--- src/rtl/rr_pkg.sv ---
// Shared types and constants for the round-robin 4:1 merge stage.
package rr_pkg;

  // Default word width of every FIFO and of the merged output.
  localparam int DATA_W_DFLT = 10;

  // Number of merged input FIFOs.
  localparam int NUM_PORTS = 4;

  // Index of one of the four input FIFOs.
  typedef logic [1:0] port_idx_t;

  // Per-cycle arbiter state, derived from the current inputs.
  typedef enum logic [1:0] {
    IDLE  = 2'd0,
    SERVE = 2'd1,
    HOLD  = 2'd2
  } state_t;

  // Last-served index after reset; 3 makes FIFO_0 the first candidate.
  localparam port_idx_t RESET_LAST = 2'd3;

  // One-hot pop vector for a selected index.
  function automatic logic [NUM_PORTS-1:0] onehot4(input port_idx_t idx);
    onehot4 = 4'b0001 << idx;
  endfunction

endpackage

--- src/rtl/rr_pick4.sv ---
// Combinational round-robin picker: finds the first requesting index
// in the order last+1, last+2, last+3, last (all mod 4).
module rr_pick4
  import rr_pkg::*;
(
  input  logic [3:0] req,
  input  port_idx_t  last,
  output logic       found,
  output port_idx_t  sel
);

  port_idx_t  cand [4];
  logic [3:0] hit;

  // Candidate k is the index visited at search step k; 2-bit wrap gives mod 4.
  generate
    for (genvar gi = 0; gi < 4; gi++) begin : cand_g
      assign cand[gi] = last + port_idx_t'(gi + 1);
      assign hit[gi]  = req[cand[gi]];
    end
  endgenerate

  // Earliest hit in search order wins; the last candidate is `last` itself,
  // so a lone requester can be granted back to back.
  always_comb begin
    found = |hit;
    sel   = cand[0];
    for (int i = 3; i >= 0; i--) begin
      if (hit[i]) sel = cand[i];
    end
  end

endmodule

--- src/rtl/rr_mux4x1.sv ---
// Round-robin 4:1 merge stage draining four show-ahead FIFOs into one
// registered stream with valid flag and almost-full back-pressure.
// Optional per-FIFO grant counters are built when RR_GRANT_CNT_EN is defined.
module rr_mux4x1
  import rr_pkg::*;
#(
  parameter int DATA_W = DATA_W_DFLT
`ifdef RR_GRANT_CNT_EN
  ,
  parameter int CNT_W  = 8
`endif
) (
  input  logic              clk,
  input  logic              reset,
  input  logic [3:0]        fifo_empty,
  input  logic [DATA_W-1:0] fifo_data_0,
  input  logic [DATA_W-1:0] fifo_data_1,
  input  logic [DATA_W-1:0] fifo_data_2,
  input  logic [DATA_W-1:0] fifo_data_3,
  output logic [3:0]        fifo_pop,
  input  logic              down_almost_full,
  output logic [DATA_W-1:0] data_out,
  output logic              valid_out,
  output logic [1:0]        grant
`ifdef RR_GRANT_CNT_EN
  ,
  output logic [CNT_W-1:0]  grant_cnt_0,
  output logic [CNT_W-1:0]  grant_cnt_1,
  output logic [CNT_W-1:0]  grant_cnt_2,
  output logic [CNT_W-1:0]  grant_cnt_3
`endif
);

  logic [3:0]        req;
  logic              found;
  port_idx_t         sel;
  logic              pop_any;
  state_t            state_q, state_d;
  logic [DATA_W-1:0] data_q, data_d, data_sel;
  port_idx_t         grant_q, grant_d;
  port_idx_t         last_q, last_d;

  assign req = ~fifo_empty;

  rr_pick4 u_pick (
    .req   (req),
    .last  (last_q),
    .found (found),
    .sel   (sel)
  );

  // Current-cycle state: serve when something is ready and downstream has room.
  always_comb begin
    state_d = IDLE;
    if (found) state_d = down_almost_full ? HOLD : SERVE;
  end

  // Pop only in SERVE and never while reset is held; sel always names a non-empty FIFO here.
  always_comb begin
    pop_any  = (state_d == SERVE) && !reset;
    fifo_pop = 4'b0000;
    if (pop_any) fifo_pop = onehot4(sel);
  end

  // Head-word mux for the selected FIFO.
  always_comb begin
    case (sel)
      2'd0:    data_sel = fifo_data_0;
      2'd1:    data_sel = fifo_data_1;
      2'd2:    data_sel = fifo_data_2;
      default: data_sel = fifo_data_3;
    endcase
  end

  // Capture the popped word and its index; otherwise hold.
  always_comb begin
    data_d  = data_q;
    grant_d = grant_q;
    last_d  = last_q;
    if (pop_any) begin
      data_d  = data_sel;
      grant_d = sel;
      last_d  = sel;
    end
  end

  // Output, pointer and state registers; reset clears them without waiting for clk.
  always_ff @(posedge clk or posedge reset) begin
    if (reset) begin
      state_q <= IDLE;
      data_q  <= '0;
      grant_q <= '0;
      last_q  <= RESET_LAST;
    end else begin
      state_q <= state_d;
      data_q  <= data_d;
      grant_q <= grant_d;
      last_q  <= last_d;
    end
  end

  // A registered SERVE state means the previous edge consumed a word.
  assign valid_out = (state_q == SERVE);
  assign data_out  = data_q;
  assign grant     = grant_q;

`ifdef RR_GRANT_CNT_EN
  generate
    for (genvar gi = 0; gi < 4; gi++) begin : cnt_g
      logic [CNT_W-1:0] cnt_q, cnt_d;

      // Count pops of this FIFO, wrapping naturally at 2^CNT_W.
      always_comb begin
        cnt_d = cnt_q + CNT_W'(fifo_pop[gi]);
      end

      // Counter register, cleared by reset.
      always_ff @(posedge clk or posedge reset) begin
        if (reset) cnt_q <= '0;
        else       cnt_q <= cnt_d;
      end
    end
  endgenerate

  assign grant_cnt_0 = cnt_g[0].cnt_q;
  assign grant_cnt_1 = cnt_g[1].cnt_q;
  assign grant_cnt_2 = cnt_g[2].cnt_q;
  assign grant_cnt_3 = cnt_g[3].cnt_q;
`endif

endmodule

--- config.mk ---
export PLATFORM = ihp-sg13g2
export DESIGN_NAME = rr_mux4x1
export DESIGN_NICKNAME = d
export VERILOG_FILES = /design/src/rtl/rr_pkg.sv /design/src/rtl/rr_pick4.sv /design/src/rtl/rr_mux4x1.sv
export SDC_FILE = /design/constraint.sdc
export NUM_CORES = 1
export LEC_CHECK = 0
export ABC_CLOCK_PERIOD_IN_PS = 1100
export BUFFER_PORTS_ARGS = -buffer_cell sg13g2_buf_2
export CELL_PAD_IN_SITES_DETAIL_PLACEMENT = 0
export CELL_PAD_IN_SITES_GLOBAL_PLACEMENT = 1
export CORE_UTILIZATION = 26
export DETAILED_ROUTE_END_ITERATION = 8
export HOLD_SLACK_MARGIN = 0.08
export PLACE_DENSITY = 0.75
export SYNTH_ARGS = -nofsm -noshare
export SYNTH_HDL_FRONTEND = slang
export SYNTH_SLANG_ARGS = --single-unit
--- constraint.sdc ---
create_clock -name clk -period 1.1 [get_ports clk]
set_input_delay 0.055 -clock clk [delete_from_list [all_inputs] [get_ports clk]]
set_output_delay 0.055 -clock clk [all_outputs]
set_load 0.1 [all_outputs]
== Word-level counts from Yosys, hierarchy flattened ==
Index checks and enable logic that the tools add are counted.
Widths: inputs -> output; s select.

* Flip-flop bits (word level): 16
* Bits in latches: 0
* RAM bits: 0
* ROM bits: 0
* Output and inout bits: 17
* Logic and storage cells: 37
* Memories kept: 0

* Add/sub/neg operators: 3
* Multiply operators: 0
* Div/mod/pow operators: 0
* Magnitude comparators: 4
* Equality and inequality tests: 4
* Shift-type cells: 1
* Muxes and demuxes: 16
* Bitwise logic cells: 1
* Reduce and logical (&&, ||, !) cells: 4

{| class="wikitable"
|+ Operators by type and width
! operator !! count
|-
| $pmux 10 s3 || 1
|-
| $lt 2x3->1 const B || 4
|-
| $mux 2 || 6
|-
| $bmux 1 s2 || 4
|-
| $eq 2x1->1 const B || 3
|-
| $add 2x2->2 const B || 2
|-
| $mux 1 || 4
|-
| $mux 4 || 1
|-
| $not 4->4 || 1
|-
| $reduce_or 4->1 || 1
|-
| $shl 1x2->4 const A || 1
|-
| $add 2x1->2 const B || 1
|-
| $eq 2x2->1 const B || 1
|-
| $logic_not 2->1 || 1
|-
| $logic_and 1x1->1 || 1
|-
| $logic_not 1->1 || 1
|}

== Longest topological paths before layout ==
Gate-level depths: netlist of run 1.

* Depth after elaboration: 9
* Mapped depth: 8
* Gate-level depth less buffers: 6

== Modules after synthesis ==
From an unflattened synthesis of run 1, not the netlist that was laid out.

* Cells, all modules: 81
* Area total of the unflattened synthesis: 1897.8 um2

{| class="wikitable"
|+ Modules (own cells, without submodules)
! module !! times used !! cells each !! area an instance (um2) !! seq. area each (um2)
|-
| rr_mux4x1 || 1 || 63 || 1721.9 || 783.8
|-
| rr_pick4 || 1 || 18 || 175.9 || 0.0
|}

== Worst setup path before layout of run 1 ==
OpenSTA, ideal clock, no wires.

* Path kind: in2out
* From: input port reset
* To: output port fifo_pop[1]
* Arrival: 1.488 ns
* Path slack: -0.443 ns
* Cell stages on the path: 6
* Path buffers: 2
* Path through: inv_1 and2_1 buf_4 nor2b_2 buf_2 nor2b_1

* Longest elaborated chain between the ends: 3

{| class="wikitable"
|+ RTL lines
! element !! RTL line !! source
|-
| from (decl) || rr_mux4x1.sv:14 || <nowiki>input logic reset,</nowiki>
|-
| $logic_not 1->1 (no source line) || -- ||
|-
| $logic_and 1x1->1 || rr_mux4x1.sv:60 || <nowiki>pop_any = (state_d == SERVE) && !reset;</nowiki>
|-
| $mux 4 || rr_mux4x1.sv:62 || <nowiki>if (pop_any) fifo_pop = onehot4(sel);</nowiki>
|-
| to (decl) || rr_mux4x1.sv:20 || <nowiki>output logic [3:0] fifo_pop,</nowiki>
|}

Every way passes these cells.

== Worst setup path in the final report of run 1 ==
* From: register last_q[1]
* To: output port fifo_pop[1]

* Longest elaborated chain between the ends: 8
* Elaborated cells on any way between the ends: 21

{| class="wikitable"
|+ RTL lines
! element !! RTL line !! source
|-
| from (decl) || rr_mux4x1.sv:41 || <nowiki>port_idx_t last_q, last_d;</nowiki>
|-
| from (signal assigned) || rr_mux4x1.sv:98 || <nowiki>last_q <= last_d;</nowiki>
|-
| $add 2x1->2 (tied with other cells) || rr_pick4.sv:18 || <nowiki>assign cand[gi] = last + port_idx_t'(gi + 1);</nowiki>
|-
| $bmux 1 s2 or $mux 1 (tied branches) || rr_pick4.sv:19 || <nowiki>assign hit[gi] = req[cand[gi]];</nowiki>
|-
| $mux 1 (implied by the code) or $mux 2 (tied branches) || rr_pick4.sv:19, rr_pick4.sv:29 ||
|-
| $reduce_or 4->1 or $mux 2 (tied branches) || rr_pick4.sv:26, rr_pick4.sv:29 ||
|-
| $mux 2, on equally long branches || rr_mux4x1.sv:55, rr_pick4.sv:29 ||
|-
| $eq 2x1->1 or $mux 2 (tied branches) || rr_mux4x1.sv:60, rr_pick4.sv:29 ||
|-
| $logic_and 1x1->1 or $shl 1x2->4 (tied branches) || rr_mux4x1.sv:60, rr_pkg.sv:25 ||
|-
| $mux 4 * || rr_mux4x1.sv:62 ||
|}

Mark *: on every way between the ends. The rest lies on a longest branch, timed or not. The select of a mux whose other input is x is not followed.

==> flow_metrics.py, run 1 <==
metrics = {
    "floorplanning": {
        "io_pins": 64,
        "die-area_sq_um": 15900,
        "core_area_sq_um": 7890,
        "die_w_um": 126,
        "initial_core_util_pct": 27.5,
        "nWellTaps": 0,
        "rows": 23,
        "die_h_um": 126,
    },
    "clocking": {
        "cts_tree": "built",
        "cts_buffers": 5,
        "insertion_delay_ns": 0.19,
        "clock_path_buffers": 2,
        "clkTransAtPathRegs_ns": 0.04,
        "cts.sinks": 16,
        "cts_root_buf": "buf_4",
        "cts_max_level": 2,
    },
    "synth": {
        "ys_types": 21,
        "synthCells": 169,
        "synth_area_leader_cell": "dfrbpq_1",
        "ys_seq_elements": 16,
        "postSynthAreaPerCell_sq_um": 12.8,
        "yosysWarnings": 1,
        "post-synth-top-count-cell": "o21ai_1",
        "synth_top_area_share_pct": 36.2,
        "synth_area_leaders": "dfrbpq_1 (36%), o21ai_1 (14%), a21oi_1 (10%)",
        "synth_seq_area_share_pct": 36.2,
        "synth_common_cells": "o21ai_1 (34), a21oi_1 (24), dfrbpq_1 (16)",
        "synthFlopType": "dfrbpq_1",
        "synthesis.area_sq_um": 2170,
        "syn_nets": 216,
    },
    "timing": {
        "setup_slack_ns": -0.212,
        "finalHoldViolCount": 0,
        "drv_slew": 0,
        "relSlewSlack_pct": 91.2,
        "finClkSkew_ns": 0.00196,
        "finalSetupViolations": 14,
        "drv_fanout": 0,
        "period_share_pct": 119,
        "rsz0062_at_grt": "true",
        "tns_ns": -2.12,
        "period_needed_ns": 1.31,
        "tightestPinTransition_ns": 0.220,
        "timing.fmax_mhz": 762,
    },
    "min_path": {
        "worstHoldStart": "fifo_data_2[4]",
        "min_to": "data_out[4]",
        "hold_path_class": "in -> reg",
        "min_path_cells": 3,
    },
    "drt": {
        "routed_via_density": 5.30,
        "postRouteAntennaNets": 0,
        "first_iter_violations": 75,
        "drtPass1Iterations": 4,
        "vias": 1480,
        "drc": 0,
        "routed_wl_mm": 6.47,
        "wire_per_inst_um": 23.2,
    },
    "global_route": {
        "grt_max_degree": 9,
        "grt_pass1_vias": 1536,
        "grt_pass1_wl_mm": 9.72,
        "grt_usage_pct": 5.69,
        "antenna_found_initial": 0,
        "overflow": 0,
    },
    "setup_path": {
        "path_class": "reg -> out",
        "critPathLaunchType": "flop",
        "crit_path_end_kind": "output port",
        "path_max_fanout": 3,
        "path_buf_inv": 4,
        "rrSetupSlack_ns": -0.16,
        "worstPathCellList": "buf_2 > o21ai_1 > a221oi_1 > buf_2 > nor2b_2 > buf_8 > nor2b_2 > buf_16",
        "rr_worst_depth": 10,
        "reg2reg_from": "last_q[1]",
        "r2r_end": "data_out[4]",
        "crit_required_ns": 1.04,
        "cp.arrival_ns": 1.26,
        "crit_path_top_delay_cell": "dfrbpq_2",
        "cp_top_family": "buffers and inverters",
        "slowest_delay_ns": 0.19,
    },
    "cells_and_area": {
        "fillers": 519,
        "drive_gt1_share_pct": 35.8,
        "n_antenna_cell": 0,
        "utilization_pct": 43.3,
        "syn_to_final_growth_pct": 57.8,
        "nets": 325,
    },
    "pwr": {
        "p_leak_nw": 300,
        "finalPower_w": 0.00294,
        "p_per_area_nw_per_um2": 859,
        "vdd_drop_max_uv": 4910,
    },
    "flow_run": {
        "max-cap-violations": 0,
    },
    "placed_design": {
        "gp_congestion": 0.528,
        "dp_hpwl_mm": 5.29,
        "port-buffer-count": 63,
    },
    "status": {
        "status": "finished, violations left",
        "violations": "negative setup slack",
    },
}
==> per-stage QoR <==
stage               hold WS (ns)  std cells  worst slack (ns)  cell area, sq um
floorplan                  0.109        169           -0.0630              2180
global placement           0.183        258           -0.0700              3130
detailed placement         0.182        258            -0.110              3130
CTS                       0.0810        274            -0.191              3360
global route              0.0802        279            -0.280              3420
finish                    0.0826        279            -0.212              3420
==> how the worst max path moves through the flow <==
stage               slack, ns       from           to  depth (start not counted)
CTS                     -0.19  last_q[1]  fifo_pop[1]                          8
finish                  -0.21  last_q[1]  fifo_pop[1]                          8
global route            -0.28  last_q[1]  fifo_pop[1]                          8
detailed placement      -0.11  last_q[1]  data_out[6]                          7
floorplan               -0.06  last_q[1]  fifo_pop[2]                          5
global placement        -0.07  last_q[1]  data_out[6]                          7
==> placed cells by master (no fill, tap or decap), drive strengths merged, types with 2 or more instances in the layout <==
cell type	netlist	layout
nor2	13	13
and3	10	10
a221oi	2	2
and2	5	5
nor2b	6	6
dlygate4sd3	0	4
nand2b	3	3
dfrbpq	16	16
o21ai	34	34
or2	10	10
buf	14	120
nand2	5	5
inv	14	14
a21oi	24	24
nand3	10	10
==> sequential cells by signal, indices dropped and copies added, names as in the netlist <==
register	count
last_q	2
grant	2
data_out	10
state_q	2
==> kinds of logic after synthesis <==
group	synth area share, %
AO/OA/AOI/OAI	25.6
XOR/XNOR	0.670
buffers and inverters	9.38
flip-flops	36.2
multiplexers	0.838
AND/OR/NAND/NOR	27.3
==> where the power goes <==
| part | switching [W] | internal, W | total [W] |
|---|---|---|---|
| registers | 0.0000557 | 0.00100 | 0.00106 |
| logic | 0.000993 | 0.000543 | 0.00154 |
| clock network | 0.000144 | 0.000197 | 0.000341 |
==> area by class of cell <==
type	instances	area, sq um	share of cell area [%]
Timing Repair Buffer	116	1260	36.8
Multi-Input combinational cell	125	1200	35.1
Sequential cell	16	787	23.0
Clock buffer	8	94.3	2.76
Inverter	14	78.0	2.28
==> worst register-to-register path, stage by stage (launching register included) <==
cell and delay (ns):
dfrbpq_2 0.19, nor2b_2 0.12, o21ai_1 0.08, a221oi_1 0.14, buf_2 0.12, nor2b_2 0.06
buf_8 0.08, buf_1 0.07, buf_8 0.08, or2_1 0.11, o21ai_1 0.07
==> layer usage <==
layer   vias to the layer above  track usage [%]  wire length (um)
Metal5                        -                0                 0
Metal3                       24             9.91              3170
Metal2                      652             13.2              3230
Metal1                      804                -                 -
Metal4                        0                0                74
==> timing repair <==
item	CTS	global route
setup buffers	5	5
resized for setup	9	6
endpoints found under the setup margin	14	16
hold endpoints to repair	3	1
pin swaps	3	6
hold buffers	3	1
(Power assumes the default switching activity.)
==> run 2, diff against run 1 <==
--- a/config.mk
+++ b/config.mk
@@ -9,10 +9,11 @@
 export BUFFER_PORTS_ARGS = -buffer_cell sg13g2_buf_2
 export CELL_PAD_IN_SITES_DETAIL_PLACEMENT = 0
 export CELL_PAD_IN_SITES_GLOBAL_PLACEMENT = 1
-export CORE_UTILIZATION = 26
+export CORE_UTILIZATION = 31
 export DETAILED_ROUTE_END_ITERATION = 8
 export HOLD_SLACK_MARGIN = 0.08
-export PLACE_DENSITY = 0.75
+export PLACE_DENSITY = 0.85
+export SLEW_MARGIN = 30
 export SYNTH_ARGS = -nofsm -noshare
 export SYNTH_HDL_FRONTEND = slang
 export SYNTH_SLANG_ARGS = --single-unit
==> flow_metrics.py, run 2 (synthesis gave the netlist of run 1 again) <==
metrics = {
    "timing": {
        "finalHoldViolCount": 0,
        "tns_ns": -2.13,
        "drv_fanout": 0,
        "tightestPinTransition_ns": 0.231,
        "setup_slack_ns": -0.197,
        "drv_slew": 0,
        "finalSetupViolations": 16,
        "timing.fmax_mhz": 771,
        "relSlewSlack_pct": 90.8,
        "rsz0062_at_grt": "true",
        "finClkSkew_ns": 0.00428,
        "period_needed_ns": 1.30,
        "period_share_pct": 118,
    },
    "floorplanning": {
        "initial_core_util_pct": 32.9,
        "die_w_um": 119,
        "die-area_sq_um": 14100,
        "rows": 21,
        "die_h_um": 119,
        "io_pins": 64,
        "core_area_sq_um": 6590,
        "nWellTaps": 0,
    },
    "setup_path": {
        "reg2reg_from": "last_q[1]",
        "rr_worst_depth": 9,
        "r2r_end": "data_out[3]",
        "crit_path_end_kind": "output port",
        "critPathLaunchType": "flop",
        "cp.arrival_ns": 1.24,
        "worstPathCellList": "nor2b_2 > buf_2 > a221oi_1 > nand2b_2 > nand2_2 > buf_8 > nor2_2 > buf_16",
        "path_class": "reg -> out",
        "path_max_fanout": 3,
        "crit_path_top_delay_cell": "dfrbpq_2",
        "slowest_delay_ns": 0.19,
        "rrSetupSlack_ns": -0.18,
        "crit_required_ns": 1.04,
    },
    "min_path": {
        "hold_path_class": "in -> reg",
        "worstHoldStart": "fifo_data_2[9]",
        "min_to": "data_out[9]",
        "min_path_cells": 3,
    },
    "clocking": {
        "insertion_delay_ns": 0.19,
        "cts_root_buf": "buf_4",
        "clkTransAtPathRegs_ns": 0.04,
        "cts_buffers": 5,
        "cts_max_level": 2,
        "cts.sinks": 16,
        "clock_path_buffers": 2,
        "cts_tree": "built",
    },
    "global_route": {
        "overflow": 0,
        "grt_pass1_vias": 1564,
        "grt_pass1_wl_mm": 10.1,
        "grt_max_degree": 9,
        "grt_usage_pct": 6.60,
        "antenna_found_initial": 0,
    },
    "pwr": {
        "switching_share_pct": 39.3,
        "power_frac_seq_pct": 32.5,
        "clkPwrFrac_pct": 10.7,
        "vdd_drop_max_uv": 14000,
        "power_frac_comb_pct": 56.8,
        "p_int_w": 0.00198,
        "p_sw_w": 0.00128,
        "p_per_area_nw_per_um2": 853,
        "p_leak_nw": 212,
    },
    "drt": {
        "routed_via_density": 5.43,
        "vias": 1569,
        "wire_per_inst_um": 23.9,
        "postRouteAntennaNets": 0,
        "drc": 0,
        "drtPass1Iterations": 4,
        "first_iter_violations": 99,
        "routed_wl_mm": 6.92,
    },
    "cells_and_area": {
        "n_antenna_cell": 0,
        "fin_cells": 289,
        "drive_gt1_share_pct": 43.6,
        "nets": 335,
        "syn_to_final_growth_pct": 76.9,
        "mostFrequentLayoutCell": "buf_2",
        "finish.instance_area_sq_um": 3830,
        "fillers": 358,
        "final_cell_mix": "buf_2 (71), o21ai_1 (34), buf_1 (23), buf_8 (16), dfrbpq_1 (14)",
        "largest_reg_flops": 10,
    },
    "placed_design": {
        "dp_hpwl_mm": 5.15,
        "place_ws_ns": -0.118,
        "placedInstanceArea_sq_um": 3120,
        "dp.cells": 252,
        "port-buffer-count": 63,
        "gp_congestion": 0.544,
    },
    "status": {
        "status": "finished, violations left",
        "violations": "negative setup slack",
    },
    "flow_run": {
        "max-cap-violations": 0,
    },
}
==> run 2: cell types whose count changed in the layout (fill, tap and decap cells not counted), sizes merged <==
| cell | previous run | this run |
|---|---|---|
| dlygate4sd3 | 4 | 9 |
| buf | 120 | 125 |
==> run 2: power groups by stage <==
stage / combinational [W] / sequential, W / clock (W)
after global routing: 0.00195 / 0.00107 / 0.000380
after detailed placement: 0.00145 / 0.00107 / 0
after global placement: 0.00145 / 0.00107 / 0
after floorplan: 0.000511 / 0.00156 / 0
after CTS: 0.00173 / 0.00106 / 0.000359
final: 0.00186 / 0.00106 / 0.000349
==> run 2: layout make-up <==
cell class / instances / area [sq um] / area share (%)
Clock buffer: 8 / 94.3 / 2.46
Inverter: 14 / 78.0 / 2.04
Multi-Input combinational cell: 125 / 1260 / 32.9
Sequential cell: 16 / 787 / 20.5
Timing Repair Buffer: 126 / 1610 / 42.1
==> run 2: worst max-delay path by stage <==
stage | startpoint | to | slack [ns] | cells after the start
after floorplan | last_q[1] | fifo_pop[2] | -0.06 | 5
after global placement | last_q[0] | data_out[2] | -0.09 | 7
after detailed placement | last_q[1] | data_out[4] | -0.12 | 8
after CTS | last_q[1] | fifo_pop[0] | -0.16 | 8
after global routing | last_q[1] | fifo_pop[0] | -0.26 | 8
final | last_q[1] | fifo_pop[0] | -0.20 | 8
==> run 2: stage by stage <==
stage               power, W  hold slack, ns  util (%)
finish               0.00327          0.0967      58.1
global route         0.00340          0.0927      58.1
CTS                  0.00315          0.0867      55.5
detailed placement   0.00252           0.186      47.3
global placement     0.00251           0.183      47.3
floorplan            0.00208           0.109         -
==> run 2: metal layers <==
layer | vias up | part of all wire [%] | wire length (um) | GRT usage, %
Metal1 | 824 | - | - | -
Metal2 | 707 | 51 | 3540 | 17.0
Metal3 | 38 | 46 | 3210 | 10.2
Metal4 | 0 | 2.5 | 170 | 0
Metal5 | - | 0 | 0 | 0
==> run 2: worst max-delay path: cells and delay by family, from the launching register on <==
| family | cells | cell delay, ns |
|---|---|---|
| compound gates | 1 | 0.13 |
| buf+inv | 3 | 0.30 |
| simple gates | 4 | 0.45 |
| flops | 1 | 0.19 |
==> run 2: what timing repair did <==
action | in CTS | in global routing
hold buffers | 8 | 1
setup buffers | 15 | 7
endpoints found under the hold margin | 8 | 1
gates resized for setup | 35 | 17
endpoints found under the setup margin | 14 | 16
pin swaps | 20 | 11
